--- config.mk ---
export PLATFORM = asap7
export DESIGN_NAME = bin2bcd_seq
export DESIGN_NICKNAME = d
export VERILOG_FILES = /design/src/rtl/bin2bcd_seq.sv
export SDC_FILE = /design/constraint.sdc
export NUM_CORES = 1
export LEC_CHECK = 0
export ABC_AREA = 0
export BUFFER_PORTS_ARGS = -buffer_cell BUFx2_ASAP7_75t_R
export CAP_MARGIN = 20
export CORE_ASPECT_RATIO = 0.9
export CORE_MARGIN = 1.5
export CORE_UTILIZATION = 58
export CORNER = WC
export CTS_CLUSTER_SIZE = 30
export DETAILED_ROUTE_END_ITERATION = 16
export PLACE_DENSITY_LB_ADDON = 0.08
export REMOVE_ABC_BUFFERS = 1
export SLEW_MARGIN = 20
export SYNTH_ARGS = -nofsm -noshare
export SYNTH_HDL_FRONTEND = slang
export SYNTH_SLANG_ARGS = --single-unit
--- constraint.sdc ---
# times in ps, capacitances in fF
create_clock -name clk -period 410 [get_ports clk]
set_clock_uncertainty 10 [all_clocks]
set_input_delay 20.5 -clock clk [delete_from_list [all_inputs] [get_ports clk]]
set_output_delay 20.5 -clock clk [all_outputs]
set_load 5 [all_outputs]
--- src/rtl/bin2bcd_seq.sv ---
// Sequential binary-to-BCD converter (double-dabble), one input bit per cycle,
// valid/ready handshake on both sides, reports significant digit count.
module bin2bcd_seq #(
    parameter int unsigned N = 8,
    // Decimal digits of 2^N-1: floor(N*log10(2))+1 (2^N is never a power of 10).
    localparam int unsigned D = (N * 30103) / 100000 + 1,
    localparam int unsigned L = $clog2(D + 1)
) (
    input  logic             clk,
    input  logic             rst,
    input  logic             in_valid,
    input  logic [N-1:0]     in_data,
    output logic             in_ready,
    output logic             out_valid,
    input  logic             out_ready,
    output logic [4*D-1:0]   out_bcd,
    output logic [L-1:0]     out_len,
    output logic             busy
);

    localparam int unsigned CW = (N > 1) ? $clog2(N) : 1;

    typedef enum logic [1:0] {
        IDLE,
        CONV,
        DONE
    } state_t;

    state_t            state;
    state_t            state_next;
    logic [N-1:0]      bin_q;
    logic [4*D-1:0]    bcd_q;
    logic [CW-1:0]     cnt;
    logic [4*D-1:0]    bcd_adj;
    logic [4*D-1:0]    bcd_shift;
    logic [L-1:0]      len_next;
    logic              last_bit;

    assign last_bit  = (cnt == CW'(N - 1));
    assign in_ready  = (state == IDLE);
    assign out_valid = (state == DONE);
    assign busy      = (state != IDLE);

    // Add-3 adjust on every nibble >= 5, then shift the binary MSB into the BCD LSB.
    always_comb begin
        bcd_adj = bcd_q;
        for (int unsigned i = 0; i < D; i++) begin
            if (bcd_q[4*i +: 4] >= 4'd5) begin
                bcd_adj[4*i +: 4] = bcd_q[4*i +: 4] + 4'd3;
            end
        end
        bcd_shift = {bcd_adj[4*D-2:0], bin_q[N-1]};
    end

    // Significant digit count of the post-shift value; all-zero reports one digit.
    always_comb begin
        len_next = L'(1);
        for (int unsigned i = 0; i < D; i++) begin
            if (bcd_shift[4*i +: 4] != 4'd0) begin
                len_next = L'(i + 1);
            end
        end
    end

    // Controller state register.
    always_ff @(posedge clk) begin
        if (rst) begin
            state <= IDLE;
        end else begin
            state <= state_next;
        end
    end

    // Next-state decode: accept in IDLE, N shift cycles in CONV, hold in DONE until consumed.
    always_comb begin
        state_next = state;
        case (state)
            IDLE:    if (in_valid)  state_next = CONV;
            CONV:    if (last_bit)  state_next = DONE;
            DONE:    if (out_ready) state_next = IDLE;
            default: state_next = IDLE;
        endcase
    end

    // Shared datapath: load on accept, shift during CONV, capture the result on the last shift.
    always_ff @(posedge clk) begin
        if (rst) begin
            bin_q   <= '0;
            bcd_q   <= '0;
            cnt     <= '0;
            out_bcd <= '0;
            out_len <= L'(1);
        end else begin
            case (state)
                IDLE: begin
                    if (in_valid) begin
                        bin_q <= in_data;
                        bcd_q <= '0;
                        cnt   <= '0;
                    end
                end
                CONV: begin
                    bcd_q <= bcd_shift;
                    bin_q <= bin_q << 1;
                    cnt   <= cnt + CW'(1);
                    if (last_bit) begin
                        out_bcd <= bcd_shift;
                        out_len <= len_next;
                    end
                end
                default: ;
            endcase
        end
    end

endmodule

Yosys cells after proc, flatten, opt, wreduce, memory -nomap -nowiden
Cells that the tools add are included.
{"block": "totals", "regBits": 39, "input_bits": 12, "output_inout_bits": 17, "word_cells": 42}
{"block": "classes", "add_sub_neg": 4, "magnitude_cmp": 3, "eq_ne": 6, "mux": 15, "n_reduce_logical": 8}
{"op": "12-bit case mux with 2 select lines", "count": 1}
{"op": "8-bit case mux with 2 select lines", "count": 1}
{"op": "4-bit by 3-bit greater-or-equal comparator with 1-bit output, second input constant", "count": 3}
{"op": "12-bit two-way mux", "count": 1}
{"op": "2-bit two-way mux", "count": 5}
{"op": "4-bit by 2-bit adder with 4-bit output, second input constant", "count": 2}
{"op": "4-bit two-way mux", "count": 2}
{"op": "8-bit two-way mux", "count": 1}
{"op": "4-bit nonzero test", "count": 2}
{"op": "3-bit two-way mux", "count": 2}
{"op": "2-bit case mux with 3 select lines", "count": 1}
{"op": "3-bit case mux with 2 select lines", "count": 1}
{"op": "2-bit != test, second input constant", "count": 2}
{"op": "2-bit AND reduction", "count": 2}
{"op": "2-bit nonzero test", "count": 2}
{"op": "3-bit by 1-bit adder with 3-bit output, second input constant", "count": 1}
{"op": "3-bit by 2-bit adder with 3-bit output, second input constant", "count": 1}
{"op": "3-bit == test, second input constant", "count": 1}
{"op": "3-bit AND reduction", "count": 1}
{"op": "2-bit by 1-bit == test with 1-bit output, second input constant", "count": 1}
{"op": "2-bit == test, second input constant", "count": 1}
{"op": "2-bit logical NOT", "count": 1}
{"op": "2-bit by 1-bit != test with 1-bit output, second input constant", "count": 1}

Depth between registers and ports, before layout
Gate-level depths: netlist of the first run.
{"block": "depth", "word_depth": 5, "depth_mapped": 7, "ltp_nobuf": 5}

Least setup slack after synthesis of the first run
OpenSTA, ideal clock, no wires.
{"block": "synth_path", "path_kind": "reg-to-reg", "start": "register state[0]", "end": "register bcd_q[0]", "setup_time_ps": 28.1, "arrival_time_ps": 338.8, "required_ps": 371.9, "setup_slack_ps": 33.1, "stages_incl_launch_ff": 7, "n_path_buf": 2, "synth_period_minus_slack_ps": 376.9, "cell_sequence": "DFFHQNx1 -> INVx1 -> NAND2x2 -> BUFx3 -> BUFx3 -> OAI22x1 -> AND2x2"}
{"block": "synth_between", "elab_chain_len": 3, "elab_cells_between_ends": 6, "cone_classes": "2 x eq/ne; 1 x mux; 3 x reduce/logical"}
{"element": "start: declaration", "line": "29", "source": "state_t state;"}
{"element": "start signal: assignment", "line": "70", "source": "state <= state_next;"}
{"element": "2-bit by 1-bit == test with 1-bit output or 2-bit logical NOT (tied branches)", "line": "94", "source": "case (state)"}
{"element": "2-bit nonzero test (no line) or 2-bit != test (tied branches)"}
{"element": "2-bit AND reduction (no line)"}
{"element": "end signal: assignment", "line": "103", "source": "bcd_q <= bcd_shift;"}
{"element": "end: declaration", "line": "32", "source": "logic [4*D-1:0] bcd_q;"}
Several ways; a longest one is shown, not always the timed one.
A chain may end at the register's enable or synchronous reset.

Worst setup path after layout of the first run
{"block": "layout_path", "start": "register state[0]", "end": "register bcd_q[9]"}
Same word-level chain as after synthesis.

==> results.md, run 1 <==
* Status: completed
* First drt pass iteration count at 2
* Critical Path Source Type: flip-flop
* Final Max Tran Viols at 0
* Seq. cell area at approximately 11 um2
* Via Count at around 2,000
* Count leader, synth: DFFHQNx1
* Critical path peak fanout at 21
* Vias in the first global route at 1,886
* Share of cells above drive strength 1 at 0.441
* HPWL after detailed placement at 377 um
* Net Sw Frac at 0.256
* GR Util All Layers at 0.0632
* Sw power at roughly 0.000040 W
* Initial Utilization at 0.612
* Rows at 24
* MaxCap Viol Count at 0
* Port buffer count at 28
* Routed len/inst at 1.71 um
* Post-layout nets at 267
* Leak Pwr at ~430 nW
* Setup_tns at 0 ps
* Placed instance area at slightly above 30 um2
* GP Congestion at 0.508
* Worst Slack Setup Final at 19.2 ps
* Slew headroom at 0.336
* Combinational Power Share at 0.114
* First-pass GRT wire length at 861 um
* Boundary pin count at 29
* Setup Fix Bufs, Post-CTS at 0
* Critical Path RT at 458 ps
* Grt total ovfl at 0
* M3 wire length at 271 um
* Diode count at 0
* Ys Warns at 1
* Register area share after synthesis at 0.382
* Ranking of synthesized cells by area: DFFHQNx1, OA211x2, NAND2x1
* Seq cells post-synth at 39
* CTS clock-pin slew for the worst setup and hold paths at 56 ps
* M4 WL at around 40 um
* Post-Syn Instances at 223
* Crit path kind: flip-flop to flip-flop
* Worst-Margin Slew at between 200 and 250 ps
* Average cell area after synthesis at 0.134 um2
* Area delta synth->final at 10.4%
* DRT antenna net count at 0
* Post-synth ARST share at 0
* Worst-skew pair later-pin latency at 81 ps
* FMAX at approximately 2.6 GHz
* Sequential power share at 0.584
* Core area at 48.6 um2
* Die W at 10.6 um
* Int Pwr at 0.000117 W
* Hold crit path type: primary input to flip-flop
* Final Instance Area at 32.9 um2
* Post-Syn Area at 29.8 um2
* Clock share of power at 0.302
* Unrepaired setup endpoints after global routing: no
* Max VDD drop at 1.14 mV
* CTS sink count at 39
* Total CTS buffers at 5
* Final Hold Viols at 0
* Drt drc at 0
* Die H at just under 10 um
* Data arrival, critical path at 439 ps
* CTS root buffer: BUFx2
* Drt first-iter violations at 28
* Yosys top cell by area: DFFHQNx1
* Power density over the cells at around 4800 mW/mm2
* Synth cell count leaders: DFFHQNx1, INVx1, NAND2x1
* Area of the die at 103 um2
* Critical Path Sink Type: flip-flop
* Routed length on M2 at 193 um
* Top-area cell type share of the netlist area at 0.382
* CTS tree: built
* Endpoints failing setup at 0
* Period utilization at 0.953
* Count of cell types in the netlist at 29
* # H-tree levels at 2
* Total power at approximately 0.00016 W
* Tmin final at approximately 390 ps
* Dominant synthesized flop cell: DFFHQNx1
* Multi-input gate area at 14.6 um2
* Largest net degree at the start of global routing at 23
* Clock tree buffer depth at 2
* Place WS at 36.9 ps
* # fillers at 236
* Avg Vias per Cell at 6.75
* Detailed Route WL at 519 um
## path summary, 6_finish.rpt
path,from,endpoint,slack [ps],cells after the start
worst min-delay path,out_ready,state[1],7,5
worst max register to register,state[0],bcd_q[9],19,5
worst min register to register,bin_q[2],bin_q[2],73,1
worst max-delay path,state[0],bcd_q[9],19,5
## power by group through the flow
stage	clock network, W	logic [W]	registers, W
detailed placement	0	0.0000160	0.0000958
global placement	0	0.0000158	0.0000958
CTS	0.0000477	0.0000179	0.0000920
floorplan	0	0.0000110	0.0000957
global route	0.0000502	0.0000189	0.0000921
finish	0.0000475	0.0000180	0.0000920
## cell families after synthesis
family | count (synthesis) | synth area share
DFF | 39 | 0.382
and+or+nand+nor | 62 | 0.193
buffers and inverters | 51 | 0.127
xor gates and xnor gates | 2 | 0.0108
AOI/OAI and AO/OA | 69 | 0.288
## timing repair
item                      4_1_cts  5_1_grt
hold endpoints to repair       15        0
resized for setup               0        0
hold buffers                   14        0
## metrics by stage
| step | hold WS, ps | utilization | cells |
|---|---|---|---|
| 2_1_floorplan | 1.82 | - | 198 |
| 3_3_place_gp | 52.3 | 0.641 | 282 |
| 3_5_place_dp | 55.7 | 0.641 | 282 |
| 4_1_cts | 4.15 | 0.676 | 304 |
| 5_1_grt | 3.16 | 0.676 | 304 |
| 6_report | 7.48 | 0.676 | 304 |
## layout by cell type (no fill, tap or decap), types with 2 or more instances in the layout
master	n
BUFx2	55
DFFHQNx1	39
INVx1	26
NAND2x1	24
OA211x2	20
AND2x2	14
OA21x2	12
OAI22x1	10
AOI211x1	10
OR3x1	9
AO21x1	9
AOI21x1	5
NOR2x1	3
OR2x2	3
AND3x1	2
NAND3x1	2
XNOR2x2	2
BUFx4f	2
## state kept, by name (all words and copies together), names as in the netlist
register,cells
state,2
bin_q,8
bcd_q,12
out_len,2
out_bcd,12
cnt,3
## critical path, cell delays in order, from the launching register on
cell	delay (ps)
DFFHQNx1	92
INVx1	51
NAND2x2	68
BUFx2	70
OR3x1	53
AOI21x1	19
## cell type report
class,count,share of cell area
clock buffers,8,0.0204
repair buffers,50,0.111
multi-input cells,133,0.445
inverters,26,0.0346
well taps,48,0.0426
flip-flops and latches,39,0.346
## layer usage
layer | global-route usage | part of all wire | up-vias
M2 | 0.129 | 0.37 | 1115
M1 | - | - | 812
M6 | 0 | 0 | 0
M4 | 0.0243 | 0.077 | 28
M3 | 0.133 | 0.52 | 98
M5 | 0.0187 | 0.027 | 0
M7 | 0 | 0 | -
No activity file was read; power rests on OpenSTA's default activity.
==> run 2, diff against run 1 <==
==> constraint.sdc (replaced) <==
# times in ps, capacitances in fF
create_clock -name clk -period 360 [get_ports clk]
set_clock_uncertainty 10 [all_clocks]
set_input_delay 18 -clock clk [delete_from_list [all_inputs] [get_ports clk]]
set_output_delay 18 -clock clk [all_outputs]
set_load 5 [all_outputs]
==> run 2 against run 1 <==
Fmax up 12%. Final cell count up 5.3%. Cell area increased by 4.5%. First-iteration DRC count rose by 11%. Clock power is 17% higher. Critical path depth increased by 1. Die area is the same. Worst hold slack better by 4.7 ps. Flip-flop and latch count unchanged. Critical path type unchanged. Largest cell class unchanged. Highest routed layer unchanged.
==> results.md, run 2 (synthesized netlist as in run 1, its figures left out) <==
* Max VDD drop at ~1.9 mV
* Critical Path RT at between 400 and 500 ps
* Crit path kind: flip-flop to flip-flop
* Critical Path Source Type: flip-flop
* Data arrival, critical path at between 300 and 400 ps
* # placed instances at around 290
* First-pass GRT wire length at 833 um
* M3 GRT Util at 0.129
* Leak Pwr at 467 nW
* Grt total ovfl at 0
* Unrepaired setup endpoints after global routing: no
* Area of the die at 103 um2
* GR peak layer: M3
* Via Count at 2,061
* Largest net degree at the start of global routing at 23
* Final Hold Viols at 0
* MaxCap Viol Count at 0
* Vias in the first global route at around 1,900
* Critical Path Sink Type: flip-flop
* Status: completed
* Boundary pin count at 29
* Avg Vias per Cell at between 6 and 7
* Period utilization at 0.972
* First drt pass iteration count at 3
* Area delta synth->final at 15.4%
* Diode count at 0
* Combinational Power Share at 0.120
* Tmin final at 350 ps
* Post-layout nets at 283
* Clock tree buffer depth at 2
* CP max stage delay at between 80 and 90 ps
* Int Pwr at 0.000137 W
* Die H at 9.80 um
* Worst-Margin Slew at 215 ps
* CP Cell Sequence: OR2x2 > OR3x2 > NOR2x2 > BUFx3 > OR3x1 > OA21x2
* Core area at 48.6 um2
* HPWL after detailed placement at 380 um
* M3 wire length at 258 um
* Initial Utilization at 0.612
* Die W at about 11 um
* CTS sink count at 39
* CTS tree: built
* Slew headroom at 0.330
* Final Non-Filler Cells at between 300 and 400
* Delay-heaviest family, CP: simple AND/OR/NAND/NOR gates
* Port buffer count at 28
* Net Sw Frac at 0.243
* FMAX at 2.86 GHz
* Worst-skew pair later-pin latency at 79 ps
* GR Util All Layers at 0.0609
* # fillers at approximately 250
* Setup_tns at 0 ps
* M4 WL at 41 um
* Clock share of power at 0.306
* Routed length on M2 at about 200 um
* Detailed Route WL at 510 um
* Endpoints failing setup at 0
* CP bufs+invs at 1
* Critical path peak fanout at 5
* Drt drc at 0
* Most frequent cells in the layout: BUFx2, DFFHQNx1, INVx1
* Worst-path cell with the longest stage delay: DFFHQNx1
* Total CTS buffers at 5
* Share of cells above drive strength 1 at 0.478
* CTS root buffer: BUFx2
* Final Max Tran Viols at 0
* CTS clock-pin slew for the worst setup and hold paths at 52 ps
* Biggest regs: bcd_q x12, out_bcd x12, bin_q x8
* Sw power at approximately 0.000044 W
* Hold crit path type: primary input to flip-flop
* M4 Use GR at 0.0239
* GR Util M2 at 0.121
* Power density over the cells at 5300 mW/mm2
* Sequential power share at 0.575
* GP Congestion at 0.501
* DRT antenna net count at 0
* # H-tree levels at 2
* Rows at 24
* Most common cell after layout, fill and taps aside: BUFx2
* Routed len/inst at around 1.6 um
* Total power at 0.000182 W
* Drt first-iter violations at 31
[run 2: cell count changes in the layout (fill, tap and decap cells not counted)]
| cell | previous run | this run |
|---|---|---|
| BUFx10 | 0 | 1 |
| BUFx2 | 55 | 66 |
| BUFx3 | 1 | 4 |
| BUFx4f | 2 | 0 |
| BUFx6f | 0 | 3 |
| INVx1 | 26 | 25 |
| INVx2 | 0 | 1 |
[run 2: metal layers]
metal | part of all wire | vias to the layer above
M2 | 0.38 | 1099
M5 | 0.029 | 0
M4 | 0.080 | 22
M1 | - | 844
M3 | 0.51 | 96
M6 | 0 | 0
M7 | 0 | -
[run 2: area by class of cell]
type	count	area, um2	area share
flip-flops and latches	39	11.4	0.331
well taps	48	1.40	0.0407
repair buffers	66	5.09	0.148
multi-input cells	133	14.6	0.426
clock buffers	8	0.714	0.0208
inverters	26	1.15	0.0335
[run 2: metrics by stage]
step / area [um2] / setup WS (ps) / hold slack [ps] / util
CTS: 34.1 / 0.769 / 3.86 / 0.700
global route: 34.4 / 0.139 / 6.24 / 0.707
detailed placement: 32.1 / 9.83 / 54.3 / 0.659
finish: 34.4 / 10.1 / 12.2 / 0.707
global placement: 32.1 / 14.2 / 51.9 / 0.659
floorplan: 27.1 / -33.8 / -0.678 / -
[run 2: worst register-to-register path, stage delays in order, from the launching register on]
cell	delay [ps]
DFFHQNx1	90
OR2x2	43
OR3x2	64
NOR2x2	29
BUFx3	39
OR3x1	27
OA21x2	31
[run 2: final timing paths]
path                            startpoint    endpoint  slack (ps)  cells past startpoint
worst min-delay path              in_valid      cnt[2]          12                      5
worst max-delay path                cnt[0]  out_len[0]          10                      6
worst max register to register      cnt[0]  out_len[0]          10                      6
worst min register to register    bin_q[5]    bin_q[5]          74                      1
[run 2: power by group through the flow]
stage          Sequential, W  Combinational (W)   Clock, W
3_3_place_gp        0.000109          0.0000190          0
3_5_place_dp        0.000109          0.0000193          0
6_report            0.000105          0.0000218  0.0000556
4_1_cts             0.000105          0.0000215  0.0000562
2_1_floorplan       0.000109          0.0000125          0
5_1_grt             0.000105          0.0000229  0.0000589
[run 2: timing repair]
action	CTS	global route
setup endpoints to repair	4	5
endpoints found under the hold margin	15	0
setup buffers	3	3
pin swaps	1	1
hold buffers	14	0
resized for setup	0	4
==> run 3, diff against run 2 <==
--- a/config.mk
+++ b/config.mk
@@ -7,10 +7,11 @@
 export LEC_CHECK = 0
 export ABC_AREA = 0
 export BUFFER_PORTS_ARGS = -buffer_cell BUFx2_ASAP7_75t_R
-export CAP_MARGIN = 20
+export CELL_PAD_IN_SITES_DETAIL_PLACEMENT = 1
+export CELL_PAD_IN_SITES_GLOBAL_PLACEMENT = 1
 export CORE_ASPECT_RATIO = 0.9
 export CORE_MARGIN = 1.5
-export CORE_UTILIZATION = 58
+export CORE_UTILIZATION = 46
 export CORNER = WC
 export CTS_CLUSTER_SIZE = 30
 export DETAILED_ROUTE_END_ITERATION = 16
==> constraint.sdc (replaced) <==
# times in ps, capacitances in fF
create_clock -name clk -period 360 [get_ports clk]
set_clock_uncertainty 10 [all_clocks]
set_input_delay 36 -clock clk [delete_from_list [all_inputs] [get_ports clk]]
set_output_delay 36 -clock clk [all_outputs]
set_load 5 [all_outputs]
==> run 3 against run 2 <==
Fmax down 0.39%. Combinational power down 2%. Final cell count down 0.31%. First-iteration DRC count up 71%. Die area up 18%. Sequential share of layout area up 0.25 points. Worst hold slack worse by 7.0 ps. Flip-flop and latch count unchanged. Highest routed layer unchanged.
==> results.md, run 3 (synthesized netlist as in run 1, its figures left out) <==
* Status: completed
* # H-tree levels at 2
* First-pass GRT wire length at 939 um
* Unrepaired setup endpoints after global routing: yes
* # placed instances at 301
* Slew headroom at 0.345
* Share of cells above drive strength 1 at 0.475
* Sw power at 0.0000454 W
* CTS root buffer: BUFx2
* Place WS at 6.69 ps
* Worst-path cell with the longest stage delay: DFFHQNx1
* Area delta synth->final at 14.5%
* Hold EP: bin_q[6]
* Sequential power share at 0.584
* Endpoints failing setup at 0
* Detailed Route WL at 570 um
* DRT antenna net count at 0
* Critical path peak fanout at 5
* Total CTS buffers at 5
* Tmin final at 351 ps
* Die W at 11.5 um
* Worst Slack Setup Final at 8.68 ps
* Area of the die at 122 um2
* Final Core Density at 0.555
* Clock share of power at 0.297
* Worst-Margin Slew at 210 ps
* Data arrival, critical path at 408 ps
* Final Max Tran Viols at 0
* Power density over the cells at 5260 mW/mm2
* Clock tree buffer depth at 2
* Period utilization at 0.976
* Crit Reg-Reg Startpoint: bcd_q[5]
* CTS clock-pin slew for the worst setup and hold paths at roughly 57 ps
* First drt pass iteration count at 2
* Leak Pwr at 464 nW
* Most frequent cells in the layout: BUFx2, DFFHQNx1, INVx1, NAND2x1, OA211x2
* Critical Path RT at 417 ps
* CP max stage delay at about 110 ps
* Hold path depth at 4
* Rows at 27
* Max VDD drop at 1.70 mV
* M3 wire length at between 200 and 300 um
* Drt drc at 0
* Boundary pin count at 29
* Delay-heaviest family, CP: simple AND/OR/NAND/NOR gates
* Net Sw Frac at 0.253
* Initial Utilization at 0.485
* Most common cell after layout, fill and taps aside: BUFx2
* Final Non-Filler Cells at 319
* Routed length on M2 at 231 um
* Int Pwr at between 0.0001 and 0.00015 W
* R2R depth at 5
* Largest net degree at the start of global routing at 23
* CTS tree: built
* Worst-skew pair later-pin latency at slightly below 80 ps
* Combinational Power Share at 0.119
* Crit path kind: flip-flop to flip-flop
* Avg Vias per Cell at 6.48
* Critical Path Sink Type: flip-flop
* Min-delay src: in_data[6]
* Via Count at 2,066
* MaxCap Viol Count at 0
* GP Congestion at 0.525
* FMAX at between 2 and 3 GHz
* Critical Path Source Type: flip-flop
* HPWL after detailed placement at 418 um
* CP bufs+invs at 0
* Most common cell on crit path: OA21x2
* Reg2Reg Setup Slack at approximately 8.7 ps
* Port buffer count at 28
* Core area at 61.4 um2
* CP Cell Sequence: NAND2x1 > NAND3x1 > OA21x2 > AND4x1 > OA21x2
* Routed len/inst at 1.79 um
* Grt total ovfl at 0
* GR Util All Layers at 0.0583
* Final Hold Viols at 0
* Diode count at 0
* Vias in the first global route at between 2,000 and 2,500
* Drt first-iter violations at 53
* Biggest regs: bcd_q x12, out_bcd x12, bin_q x8
* CTS sink count at 39
* M4 WL at 33 um
* Hold crit path type: primary input to flip-flop
* Post-layout nets at ~280
* Die H at 10.6 um
* R2R Path End: out_len[0]
[run 3: cell count changes in the layout (fill, tap and decap cells not counted), sizes merged]
cell / previous run / this run
BUF: 74 / 67
[run 3: metrics by stage]
stage / TNS (ps) / hold WS, ps / power (W) / area, um2
after global placement: 0 / 71.6 / 0.000129 / 32.5
after CTS: 0 / 3.22 / 0.000179 / 33.6
after floorplan: -145 / 17.3 / 0.000122 / 27.1
after global routing: -1.63 / 1.40 / 0.000184 / 34.1
final: 0 / 5.21 / 0.000179 / 34.1
after detailed placement: 0 / 73.0 / 0.000129 / 32.5
[run 3: area by class of cell]
| cell class | instances | area [um2] |
|---|---|---|
| Timing Repair Buffer | 59 | 4.61 |
| Clock buffer | 8 | 0.671 |
| Multi-Input combinational cell | 133 | 14.7 |
| Fill cell | 446 | 27.3 |
| Sequential cell | 39 | 11.4 |
| Inverter | 26 | 1.18 |
| Tap cell | 54 | 1.57 |
[run 3: what timing repair did]
action | in CTS | in global routing
gates resized for setup | 2 | 9
setup buffers | 3 | 3
setup endpoints to repair | 4 | 12
gates cloned | 0 | 1
pin swaps | 0 | 1
endpoints found under the hold margin | 2 | 0
hold buffers | 3 | 0
[run 3: how the worst max path moves through the flow]
stage / end / cells after the start / from / slack [ps]
after floorplan: cnt[2] / 5 / state[1] / -34
after global placement: bcd_q[9] / 5 / state[0] / 13
after detailed placement: bcd_q[9] / 5 / state[0] / 7
after CTS: bcd_q[3] / 5 / state[0] / 2
after global routing: in_ready / 4 / state[1] / -1
final: out_len[0] / 5 / bcd_q[5] / 9
[run 3: worst min-delay path, cell delays in order]
cell and delay (ps):
BUFx2 24, NAND2x1 15, OA211x2 34, AOI211x1 14
[run 3: layer usage]
layer  track usage  part of all wire
M2           0.121              0.41
M7               0                 0
M3           0.123              0.50
M4          0.0208             0.058
M6               0                 0
M5          0.0162             0.033
[run 3: power by group through the flow]
stage	sequential (W)	combinational [W]	clock, W
floorplan	0.000109	0.0000125	0
global placement	0.000109	0.0000196	0
detailed placement	0.000109	0.0000201	0
CTS	0.000105	0.0000207	0.0000539
global route	0.000105	0.0000224	0.0000567
finish	0.000105	0.0000213	0.0000532
